`src/rtl/pifo_sched_ctrl.sv`:
```
// Arbitrates two enqueue ports and a dequeue port onto a single-op-per-window PIFO register.
// Ops issue only in IDLE and are followed by one SETTLE cycle; deq_valid pulses in that SETTLE cycle.
module pifo_sched_ctrl #(
  parameter int RANK_WIDTH = 8,
  parameter int META_WIDTH = 8,
  parameter int CNT_WIDTH  = 16
) (
  input  logic                  clk,
  input  logic                  rst,
  input  logic                  enq0_valid,
  input  logic [RANK_WIDTH-1:0] enq0_rank,
  input  logic [META_WIDTH-1:0] enq0_meta,
  output logic                  enq0_ready,
  input  logic                  enq1_valid,
  input  logic [RANK_WIDTH-1:0] enq1_rank,
  input  logic [META_WIDTH-1:0] enq1_meta,
  output logic                  enq1_ready,
  input  logic                  deq_req,
  output logic                  deq_valid,
  output logic [RANK_WIDTH-1:0] deq_rank,
  output logic [META_WIDTH-1:0] deq_meta,
  output logic                  pifo_rst,
  output logic                  pifo_insert,
  output logic                  pifo_remove,
  output logic [RANK_WIDTH-1:0] pifo_rank_in,
  output logic [META_WIDTH-1:0] pifo_meta_in,
  input  logic [RANK_WIDTH-1:0] pifo_rank_out,
  input  logic [META_WIDTH-1:0] pifo_meta_out,
  input  logic                  pifo_valid_out,
  input  logic [RANK_WIDTH-1:0] pifo_max_rank_out,
  input  logic                  pifo_full,
  output logic [CNT_WIDTH-1:0]  enq_cnt,
  output logic [CNT_WIDTH-1:0]  deq_cnt,
  output logic [CNT_WIDTH-1:0]  drop_cnt
);

  localparam logic [0:0] IDLE   = 1'b0;
  localparam logic [0:0] SETTLE = 1'b1;
  localparam logic [CNT_WIDTH-1:0] CNT_ONE = {{(CNT_WIDTH-1){1'b0}}, 1'b1};

  logic [0:0]            state;
  logic                  rr_last;
  logic                  sel;
  logic [RANK_WIDTH-1:0] sel_rank;
  logic [META_WIDTH-1:0] sel_meta;
  logic                  enq_pend;
  logic                  idle_ok;
  logic                  do_ins;
  logic                  do_rem;
  logic                  drop;
  logic                  deq_valid_q;
  logic [RANK_WIDTH-1:0] deq_rank_q;
  logic [META_WIDTH-1:0] deq_meta_q;
  logic [CNT_WIDTH-1:0]  enq_cnt_q;
  logic [CNT_WIDTH-1:0]  deq_cnt_q;
  logic [CNT_WIDTH-1:0]  drop_cnt_q;

  always_comb begin
    enq_pend = enq0_valid | enq1_valid;
    sel      = (enq0_valid && enq1_valid) ? ~rr_last : enq1_valid;
    sel_rank = sel ? enq1_rank : enq0_rank;
    sel_meta = sel ? enq1_meta : enq0_meta;
    idle_ok  = rst && (state == IDLE);
    do_ins   = idle_ok && enq_pend;
    // A pending enqueue smaller than the head must land first, so the dequeue waits.
    do_rem   = idle_ok && deq_req && pifo_valid_out &&
               (!enq_pend || (sel_rank >= pifo_rank_out));
    // Replace-min keeps occupancy constant, so it can never overflow.
    drop     = do_ins && !do_rem && pifo_full && (sel_rank >= pifo_max_rank_out);
  end

  assign enq0_ready   = do_ins && !sel;
  assign enq1_ready   = do_ins && sel;
  assign pifo_insert  = do_ins;
  assign pifo_remove  = do_rem;
  assign pifo_rank_in = sel_rank;
  assign pifo_meta_in = sel_meta;
  assign pifo_rst     = !rst;

  // Held-low reset blanks registered outputs immediately, even mid-SETTLE.
  assign deq_valid = rst & deq_valid_q;
  assign deq_rank  = rst ? deq_rank_q : '0;
  assign deq_meta  = rst ? deq_meta_q : '0;
  assign enq_cnt   = rst ? enq_cnt_q  : '0;
  assign deq_cnt   = rst ? deq_cnt_q  : '0;
  assign drop_cnt  = rst ? drop_cnt_q : '0;

  always_ff @(posedge clk) begin
    if (!rst) begin
      state       <= IDLE;
      rr_last     <= 1'b1;
      deq_valid_q <= 1'b0;
      deq_rank_q  <= '0;
      deq_meta_q  <= '0;
      enq_cnt_q   <= '0;
      deq_cnt_q   <= '0;
      drop_cnt_q  <= '0;
    end else begin
      case (state)
        IDLE:    if (do_ins || do_rem) state <= SETTLE;
        SETTLE:  state <= IDLE;
        default: state <= IDLE;
      endcase
      deq_valid_q <= do_rem;
      if (do_rem) begin
        deq_rank_q <= pifo_rank_out;
        deq_meta_q <= pifo_meta_out;
        deq_cnt_q  <= deq_cnt_q + CNT_ONE;
      end
      if (do_ins) begin
        rr_last <= sel;
        if (drop) drop_cnt_q <= drop_cnt_q + CNT_ONE;
        else      enq_cnt_q  <= enq_cnt_q + CNT_ONE;
      end
    end
  end

endmodule
```
`config.mk`:
```
export PLATFORM = ihp-sg13g2
export DESIGN_NAME = pifo_sched_ctrl
export DESIGN_NICKNAME = d
export VERILOG_FILES = /design/src/rtl/pifo_sched_ctrl.sv
export SDC_FILE = /design/constraint.sdc
export NUM_CORES = 1
export LEC_CHECK = 0
export BUFFER_PORTS_ARGS = -buffer_cell sg13g2_buf_4
export CAP_MARGIN = 20
export CORE_MARGIN = 20
export CORE_UTILIZATION = 50
export DETAILED_ROUTE_END_ITERATION = 7
export PLACE_DENSITY_LB_ADDON = 0.15
export SYNTH_ARGS = -nofsm -noshare
export SYNTH_HDL_FRONTEND = slang
export SYNTH_SLANG_ARGS = --single-unit
```
`constraint.sdc`:
```
create_clock -name clk -period 3.77 [get_ports clk]
set_clock_uncertainty 0.2 [all_clocks]
set_input_delay 0.377 -clock clk [delete_from_list [all_inputs] [get_ports clk]]
set_output_delay 0.377 -clock clk [all_outputs]
set_load 0.02 [all_outputs]
```
==> results of run 1 <==
## cell usage in the layout (no fill, tap or decap), types with 11 or more instances in the layout
master	count
a21oi_1	40
and2_1	72
and3_1	11
buf_1	42
buf_4	149
buf_8	16
dfrbpq_1	67
inv_1	51
mux2_1	37
nand2_1	33
nand3_1	14
nand4_1	26
nor2_1	53
nor2b_1	11
nor3_1	13
o21ai_1	45
tiehi	67
## through the flow
step | hold slack, ps | setup WS (ps) | std cells | power [mW]
2_1_floorplan | 80.8 | 1620 | 621 | 1.11
3_3_place_gp | 93.6 | 902 | 770 | 1.19
3_5_place_dp | 97.4 | 776 | 770 | 1.19
4_1_cts | 2.39 | 991 | 800 | 1.73
5_1_grt | 5.66 | 712 | 802 | 1.79
6_report | 22.2 | 957 | 802 | 1.72
## kinds of logic after synthesis
family	share of synthesized area [%]
simple gates	30.1
flops	40.3
mux	8.24
compound gates	10.8
other cells	0.0890
xor+xnor	1.60
buf+inv	8.90
## flip-flops by register name (all words and copies together), names as in the netlist
name and cells:
deq_rank_q 8, enq_cnt_q 16, deq_cnt_q 16, deq_valid_q 1, deq_meta_q 8, state 1
rr_last 1, drop_cnt_q 16
## worst max-delay path, stage by stage, from the launching register on
cell and delay (ps):
dfrbpq_1 240, and2_1 180, buf_1 150, buf_1 180, nor4_2 80, nor4_1 180
nand4_1 170, a21o_1 230, a221oi_1 350, buf_1 220, buf_2 150, buf_1 170
or3_1 120, a21oi_1 60
## worst paths after layout
| kind | endpoint | depth (start not counted) |
|---|---|---|
| worst max-delay path | enq_cnt_q[14]$_SDFFE_PN0P_ | 13 |
| worst min-delay path | deq_meta_q[7]$_SDFFE_PN0P_ | 3 |
| worst max register to register | enq_cnt_q[14]$_SDFFE_PN0P_ | 13 |
| worst min register to register | deq_meta_q[4]$_SDFFE_PN0P_ | 2 |
## layout make-up
cell class	count	area, sq um
sequential	67	3280
timing repair buffer	193	2490
fill	800	4790
clock inverter	13	70.8
inverter	39	214
multi-input combinational	406	4140
clock buffer	17	392
tie	67	486
## power breakdown
part / switching [mW] / internal, mW
Combinational: 0.110 / 0.0935
Clock: 0.208 / 0.330
Sequential: 0.00482 / 0.976
## repair_timing
item / in CTS / in global routing
setup buffers: 0 / 0
endpoints found under the hold margin: 0 / 2
hold buffers: 0 / 2
gates resized for setup: 0 / 0
## routing by layer
metal	GRT usage, %	vias to the layer above	wire, um
Metal1	-	2347	-
Metal2	23.4	1960	10000
Metal3	13.7	69	8000
Metal4	0	0	298
Metal5	0	-	0
==> summary.md, run 1 <==
| Metric | Value |
|---|---|
| Status | finished, violations left |
| Failing checks | max-fanout violations |
| Drt total wl | 18300 um |
| Clock Tree Root | buf_4 |
| Final count of hold timing violations | 0 |
| WS Path Type | reg2reg |
| Yosys warning count | 1 |
| Hold path start | pifo_meta_out[7] |
| DR pass1 iterations | 4 |
| Final Max Tran Viols | 0 |
| Syn_area_per_cell | roughly 15 sq um |
| Tap cell count | 0 |
| Worst hold path class | in2reg |
| Detail Route Antenna Nets | 0 |
| H-tree Lvls | 4 |
| Core Util, Final | 69.8% |
| Antenna cells | 0 |
| Post-route minimum period | 2810 ps |
| Power Density | around 160 nW/um^2 |
| Row cnt | 33 |
| Area leader, netlist | dfrbpq_1 |
| Total CTS buffers | 17 |
| Vias post-DR | 4376 |
| Seq cells post-synth | between 60 and 70 |
| Synth Flop Type | dfrbpq_1 |
| Startpoint Class | register |
| Synth area leaders | dfrbpq_1 40%, mux2_1 8.2%, and2_1 8.0% |
| Post-DP HPWL | 15400 um |
| CTS Sinks | 67 |
| Least-Margin Pin Slew | 471 ps |
| Leakage | 371 nW |
| Tcrit/Tclk final | 74.6% |
| CTS tree | built |
| Worst endpoint required time | 3780 ps |
| Initial Utilization | 51.4% |
| Reg2Reg Setup Slack | 960 ps |
| Vias per cell | 5.46 |
| DR iter-0 viols | 212 |
| Max cap viols | 0 |
| RSZ-0062 raised after global routing | false |
| Fin nets | 854 |
| Largest net degree at the start of global routing | 17 |
| Height of the die | ~170 um |
| Design area | 11100 sq um |
| Reg-to-Reg Start | rr_last$_SDFFE_PN1P_ |
| Average wire per standard cell | 22.8 um |
| Die X | 168 um |
| Gpl congestion | between 0.5 and 0.6 |
| First-pass GRT wire length | 29100 um |
| Max-fanout violation count | 1 |
| Slew HR | 81.2% |
| Mapped cell area | about 8200 sq um |
| Arrival time of the worst setup path | 2820 ps |
| GRT overflow | 0 |
| Clock Pin Slew Worst Setup and Hold Paths | 30 ps |
| Clock Tree Buf Depth | 2 |
| Vias in the first global route | 4518 |
| IO Count | 149 |
| Setup Viol. Count Final | 0 |
| Core ar. | 15900 sq um |
| Area after DPL | 10600 sq um |
| Count leader, synth | and2_1 |
| Commonest cells in the netlist | 72 x and2_1, 67 x dfrbpq_1, 53 x nor2_1 |
| Crit path launch | rr_last$_SDFFE_PN1P_ |
| Input/output buffers | 148 |
| Total GRT Usage | ~9% |
| Crit Path Max Fanout | 8 |
| Die Area | 28100 sq um |
| Seq/Total Area, Yosys | approximately 40% |
| Maximum VDD drop | 3070 uV |
| Layout cell share with drive strength beyond 1 | 21.3% |
| Area growth syn-to-layout | 35.9% |
| Skew-Pair Late Insertion Delay | 330 ps |
| Share of the synthesized area in the top cell type | 40.3% |
| Synth cell types | 35 |
| Initial antenna violation count | 0 |
| Crit path capture type | register |
| Mapped Cells | 555 |
| Setup TNS Final | 0 ps |
| DR DRC count | 0 |
| Achievable Freq | 0.355 GHz |
(Power assumes the default switching activity.)
==> run 2: changes to the inputs <==
--- a/config.mk
+++ b/config.mk
@@ -5,6 +5,7 @@
 export SDC_FILE = /design/constraint.sdc
 export NUM_CORES = 1
 export LEC_CHECK = 0
+export ABC_AREA = 1
 export BUFFER_PORTS_ARGS = -buffer_cell sg13g2_buf_4
 export CAP_MARGIN = 20
 export CORE_MARGIN = 20
==> constraint.sdc (replaced) <==
create_clock -name clk -period 2.7 [get_ports clk]
set_clock_uncertainty 0.2 [all_clocks]
set_input_delay 0.27 -clock clk [delete_from_list [all_inputs] [get_ports clk]]
set_output_delay 0.27 -clock clk [all_outputs]
set_load 0.02 [all_outputs]
==> run 2 against run 1 <==
The run still ends with max-fanout violations unresolved. Clock-buffer cell count did not move. Sequential power rose by 41%. Worst hold slack improved by 21 ps. Sequential share of layout area fell by 0.67 points. Critical path type is now reg2out.
==> summary.md, run 2 <==
| Metric | Value |
|---|---|
| Sw Pwr | 461 uW (+43%) |
| Total GRT Usage | 9.04% (+0.056 points) |
| Sequential power share | 56.8% (-0.2 points) |
| Maximum VDD drop | 3590 uV (+17%) |
| Complex-gate fraction of the synthesized area | 11.1% (+0.31 points) |
| Yosys warning count | 1 (unchanged) |
| Tap cell count | 0 (unchanged) |
| Average wire per standard cell | 20.1 um (-12%) |
| RSZ-0062 raised after global routing | false |
| Sequential cell area | 3280 sq um (unchanged) |
| Tcrit/Tclk final | 89.7% |
| Vias post-DR | 4446 (+1.6%) |
| Mapped cell area | 8100 sq um (-0.60%) |
| Synth cell types | 29 (-17%) |
| Largest family of logic cells by synthesized area | simple AND/OR/NAND/NOR gates |
| Skew-Pair Late Insertion Delay | 330 ps (about the same) |
| DR DRC count | 0 (unchanged) |
| Least-Margin Pin Slew | 251 ps (-220 ps) |
| Height of the die | 167 um (-0.23%) |
| Input/output buffers | 148 (unchanged) |
| Most frequent cells in the layout | 149 x buf_4, 147 x inv_1, 136 x nand2_1 |
| Core ar. | 15300 sq um (-3.4%) |
| Simple-Gate Fraction of Synth Area | 29.8% (-0.29 points) |
| Syn_area_per_cell | 12.7 sq um (-13%) |
| H-tree Lvls | 4 (unchanged) |
| Leakage | 323 nW (-13%) |
| Crit Path Max Fanout | 8 (unchanged) |
| Hold Slack | 43.3 ps (+21.1 ps) |
| Area growth syn-to-layout | 39.9% |
| Max-fanout violation count | 1 (unchanged) |
| WS Path Type | reg2out |
| Clock Pin Slew Worst Setup and Hold Paths | 30 ps (about the same) |
| Mapped Cells | 637 (+15%) |
| Seq cells post-synth | 67 (unchanged) |
| Final Power | 2.43 mW (+41%) |
| Max cap viols | 0 (unchanged) |
| Layout cell share with drive strength beyond 1 | 24.7% (+3.4 points) |
| Achievable Freq | 0.413 GHz |
| Vias per cell | 4.90 (-10%) |
| Clock Tree Buf Depth | 2 (unchanged) |
| Antenna cells | 0 (unchanged) |
| Clock Tree Root | buf_4 |
| Proportion of synthesized area in mux cells | 1.79% (-6.4 points) |
| GRT overflow | 0 (unchanged) |
| Commonest cells in the netlist | 136 x nand2_1, 134 x inv_1, 67 x dfrbpq_1 |
| Row cnt | 32 (-3.0%) |
| Post-DP HPWL | 15200 um (-1.5%) |
| Setup Viol. Count Final | 0 (unchanged) |
| Share of the synthesized area in the top cell type | 40.5% (+0.24 points) |
| Seq/Total Area, Yosys | 40.5% (+0.24 points) |
| Failing checks | max-fanout violations |
| First-pass GRT wire length | 29800 um (+2.6%) |
| Status | finished, violations left |
| Post-route minimum period | 2420 ps |
| Fillers | 774 (-3.3%) |
| Count leader, synth | nand2_1 |
| Clk pwr share | 31.2% (about the same) |
| Total CTS buffers | 17 (unchanged) |
| Die Area | 28000 sq um (-0.45%) |
| Slew HR | 90.0% (+8.8 points) |
| Comb pwr share | 12.1% (+0.3 points) |
| Area leader, netlist | dfrbpq_1 |
| Internal | 1.97 mW (+41%) |
| Final count of hold timing violations | 0 (unchanged) |
| Most common cell after layout, fill and taps aside | buf_4 |
| Crit path capture type | primary output |
| CTS tree | built |
| Die X | 167 um (-0.23%) |
| Fin nets | 959 (+12%) |
| Power Density | 214 nW/um^2 (+38%) |
| Vias in the first global route | 4616 (+2.2%) |
| Final Max Tran Viols | 0 (unchanged) |
| Post-synthesis xor/xnor area fraction | 1.97% (+0.37 points) |
| Synth Flop Type | dfrbpq_1 |
| Detail Route Antenna Nets | 0 (unchanged) |
| Largest net degree at the start of global routing | 17 (unchanged) |
| CTS Sinks | 67 (unchanged) |
| DR iter-0 viols | 182 (-14%) |
| Post-CTS setup buffer count | 0 (unchanged) |
| Setup TNS Final | 0 ps (unchanged) |
| Gpl congestion | 0.525 (-7.5%) |
| Worst endpoint required time | 2230 ps (-1550 ps) |
| Footprint of the multi-input gates | 3620 sq um (-12%) |
| Drt total wl | 18300 um (-0.35%) |
| Startpoint Class | register |
| IO Count | 149 (unchanged) |
| DR pass1 iterations | 4 (unchanged) |
| Largest registers | deq_cnt_q: 16 flops, drop_cnt_q: 16 flops, enq_cnt_q: 16 flops |
| Switching share of power | 19.0% (+0.26 points) |
| Arrival time of the worst setup path | 1950 ps (-870 ps) |
| Initial Utilization | 52.9% (+1.5 points) |
| Initial antenna violation count | 0 (unchanged) |
| Synth area leaders | dfrbpq_1 41%, nand2_1 12%, inv_1 9.0% |
| Worst hold path class | in2reg |
[run 2: cell type report]
class                   instances  share of cell area [%]
clock buffers                  17                    3.46
inverters                     138                    6.79
clock inverters                13                   0.624
multi-input cells             401                    32.0
tie cells                      67                    4.29
flip-flops and latches         67                    29.0
repair buffers                204                    23.9
[run 2: power by group through the flow]
stage | Sequential, mW | Combinational [mW] | Clock [mW]
after floorplan | 1.39 | 0.165 | 0
after global placement | 1.39 | 0.269 | 0
after detailed placement | 1.39 | 0.277 | 0
after CTS | 1.38 | 0.294 | 0.772
after global routing | 1.38 | 0.322 | 0.814
final | 1.38 | 0.294 | 0.757
[run 2: path summary, 6_finish.rpt]
| path | startpoint | to | slack [ps] | cells past startpoint |
|---|---|---|---|---|
| worst min register to register | deq_meta_q[2]$_SDFFE_PN0P_ | deq_meta_q[2]$_SDFFE_PN0P_ | 90 | 2 |
| worst max-delay path | rr_last$_SDFFE_PN1P_ | pifo_remove | 280 | 17 |
| worst max register to register | rr_last$_SDFFE_PN1P_ | drop_cnt_q[15]$_SDFFE_PN0P_ | 430 | 19 |
| worst min-delay path | deq_req | state$_SDFF_PP0_ | 40 | 4 |
[run 2: worst max-delay path, cell delays in order, from the launching register on]
cell and delay (ps):
dfrbpq_1 200, nand2_2 80, nand2_2 40, buf_1 160
nand2_1 80, o21ai_1 120, nor2_1 80, nor2_1 60
nand2_1 70, nand2_1 40, nand2_1 60, nand2_2 40
nand2_2 50, nand2_2 40, nand2_2 100, inv_2 90
buf_2 160, buf_4 140
[run 2: per-layer routing]
metal   track usage [%]  vias up  routed length [um]
Metal3             12.1       72                6810
Metal4            0.144        0                 451
Metal1                -     2449                   -
Metal2             25.5     1925               11000
Metal5                0        -                   0
[run 2: per-stage QoR]
stage / std cells / area (sq um) / utilization (%) / setup WS [ps]
after floorplan: 703 / 8580 / - / 917
after global placement: 860 / 10600 / 69.1 / 438
after detailed placement: 860 / 10600 / 69.1 / 291
after CTS: 907 / 11300 / 73.9 / 243
after global routing: 907 / 11300 / 73.9 / 22.7
final: 907 / 11300 / 73.9 / 278
[run 2: repair_timing]
item | CTS | global route
gates resized for setup | 0 | 0
hold buffers | 17 | 0
setup endpoints to repair | 0 | 0
hold endpoints to repair | 17 | 0
[run 2: cell families after synthesis]
kind of cell / after synthesis
muxes: 8
xor gates and xnor gates: 11
and+or+nand+nor: 290
other: 1
AOI/OAI and AO/OA: 92
buffers and inverters: 168
DFF: 67
==> run 3: changes to the inputs <==
--- a/config.mk
+++ b/config.mk
@@ -6,7 +6,7 @@
 export NUM_CORES = 1
 export LEC_CHECK = 0
 export ABC_AREA = 1
-export BUFFER_PORTS_ARGS = -buffer_cell sg13g2_buf_4
+export BUFFER_PORTS_ARGS = -buffer_cell sg13g2_buf_2
 export CAP_MARGIN = 20
 export CORE_MARGIN = 20
 export CORE_UTILIZATION = 50
==> run 3 against run 2 <==
The flow still finishes with violations (max-fanout violations). Final area fell by 7.3%. Clock power fell by 0.7%. Non-clock buffer count shrank 2. First-iteration DRC count grew 18%. Via count grew 0.43%.
==> summary.md, run 3 (same netlist as run 2, synthesis figures left out) <==
| Metric | Value |
|---|---|
| Largest net degree at the start of global routing | 17 (unchanged) |
| Core ar. | 15300 sq um (unchanged) |
| Final Power | 2.39 mW (-1.8%) |
| IO Count | 149 (unchanged) |
| Achievable Freq | 0.415 GHz (+0.53%) |
| Crit Path Max Fanout | 8 (unchanged) |
| Max-fanout violation count | 1 (unchanged) |
| Row cnt | 32 (unchanged) |
| DR pass1 iterations | 4 (unchanged) |
| Area after DPL | 9790 sq um (-7.6%) |
| Post-route minimum period | 2410 ps (-12.8 ps) |
| Cts repair resizes | 0 (unchanged) |
| Tap cell count | 0 (unchanged) |
| Area growth syn-to-layout | 29.7% |
| Startpoint Class | register |
| Slew HR | 90.9% (+0.94 points) |
| Design area | 10500 sq um (-7.3%) |
| Clock Pin Slew Worst Setup and Hold Paths | 30 ps (about the same) |
| Die X | 167 um (unchanged) |
| Power Density | 227 nW/um^2 (+5.9%) |
| Gpl congestion | 0.522 (-0.59%) |
| Metal4 wire length | 567 um (+26%) |
| Tcrit/Tclk final | 89.2% (-0.47 points) |
| CTS tree | built |
| Final count of hold timing violations | 0 (unchanged) |
| Most frequent cells in the layout | 149 x buf_2, 147 x inv_1, 136 x nand2_1 |
| Initial Utilization | 52.9% (unchanged) |
| Leakage | 350 nW (+8.3%) |
| H-tree Lvls | 4 (unchanged) |
| Worst endpoint required time | 2230 ps (about the same) |
| Clock Tree Root | buf_4 |
| Drt total wl | 17400 um (-4.5%) |
| Largest registers | deq_cnt_q: 16 flops, drop_cnt_q: 16 flops, enq_cnt_q: 16 flops |
| Least-Margin Pin Slew | 228 ps (-23.6 ps) |
| Vias post-DR | 4465 (+0.43%) |
| Layout cell share with drive strength beyond 1 | 24.9% (+0.17 points) |
| Height of the die | 167 um (unchanged) |
| Input/output buffers | 148 (unchanged) |
| GRT overflow | 0 (unchanged) |
| Total CTS buffers | 17 (unchanged) |
| Vias per cell | 4.93 (+0.65%) |
| Crit path capture type | primary output |
| Skew-Pair Late Insertion Delay | 330 ps (about the same) |
| Average wire per standard cell | 19.3 um (-4.3%) |
| Die Area | 28000 sq um (unchanged) |
| Status | finished, violations left |
| Wire length on Metal2 | 10000 um (-8.8%) |
| Maximum VDD drop | 4810 uV (+34%) |
| Vias in the first global route | 4428 (-4.1%) |
| RSZ-0062 raised after global routing | false |
| Final Max Tran Viols | 0 (unchanged) |
| First-pass GRT wire length | 28000 um (-6.1%) |
| Post-CTS setup buffer count | 0 (unchanged) |
| Fin nets | 957 (-0.21%) |
| Setup Viol. Count Final | 0 (unchanged) |
| Antenna cells | 0 (unchanged) |
| CTS Hold Buffers Added | 16 (-1) |
| DR DRC count | 0 (unchanged) |
| Clock Tree Buf Depth | 2 (unchanged) |
| WS Path Type | reg2out |
| CTS Sinks | 67 (unchanged) |
| Routed wl Metal3 | 6850 um (+0.51%) |
| Total GRT Usage | 8.55% (-0.48 points) |
| Initial antenna violation count | 0 (unchanged) |
| Detail Route Antenna Nets | 0 (unchanged) |
| Setup TNS Final | 0 ps (unchanged) |
| DR iter-0 viols | 214 (+18%) |
| Arrival time of the worst setup path | 1940 ps (about the same) |
| Failing checks | max-fanout violations |
| Post-DP HPWL | 14400 um (-5.3%) |
| Worst hold path class | in2reg |
| Max cap viols | 0 (unchanged) |
| Most common cell after layout, fill and taps aside | buf_2 |
[run 3: cell types whose count changed in the layout (fill, tap and decap cells not counted), sizes merged]
cell         delta
buf             -1
dlygate4sd3     -1
[run 3: critical path, cell delays in order, from the launching register on]
cell,delay [ps]
dfrbpq_1,200
nand2_2,80
nand2_2,70
buf_1,140
nand2_1,90
o21ai_1,120
nor2_1,80
nor2_1,60
nand2_1,60
nand2_1,40
nand2_1,70
nand2_2,40
nand2_2,50
nand2_2,40
nand2_2,110
inv_2,110
buf_4,150
buf_2,110
[run 3: where the power goes]
| group | internal [mW] | total, mW | switching (mW) |
|---|---|---|---|
| combinational | 0.103 | 0.254 | 0.151 |
| sequential | 1.37 | 1.38 | 0.00929 |
| clock | 0.460 | 0.752 | 0.292 |
| total | 1.93 | 2.39 | 0.452 |
[run 3: path summary, 6_finish.rpt]
path                         startpoint                         end  slack (ps)  depth (start not counted)
min                                 rst  enq_cnt_q[11]$_SDFFE_PN0P_          40                          3
max                rr_last$_SDFFE_PN1P_                 pifo_remove         290                         17
max reg2reg        rr_last$_SDFFE_PN1P_   enq_cnt_q[5]$_SDFFE_PN0P_         460                         20
min reg2reg  deq_meta_q[7]$_SDFFE_PN0P_  deq_meta_q[7]$_SDFFE_PN0P_          90                          2
[run 3: routing by layer]
metal	track usage, %	share of wire (%)	up-vias
Metal1	-	-	2446
Metal2	23.8	57	1930
Metal3	11.7	39	89
Metal4	0.192	3.3	0
Metal5	0	0	-
[run 3: metrics by stage]
step,hold slack [ps],instances,setup slack [ps],util (%)
finish,35.5,905,291,68.6
global route,37.3,905,41.5,68.6
CTS,32.0,905,267,68.6
detailed placement,78.9,859,354,63.8
global placement,75.2,859,440,63.8
floorplan,66.0,703,917,-
[run 3: cell type report]
class | count | area [sq um]
fillers | 833 | 4820
multi-input cells | 401 | 3620
flip-flops and latches | 67 | 3280
repair buffers | 202 | 1890
inverters | 138 | 769
tie cells | 67 | 486
clock buffers | 17 | 392
clock inverters | 13 | 70.8
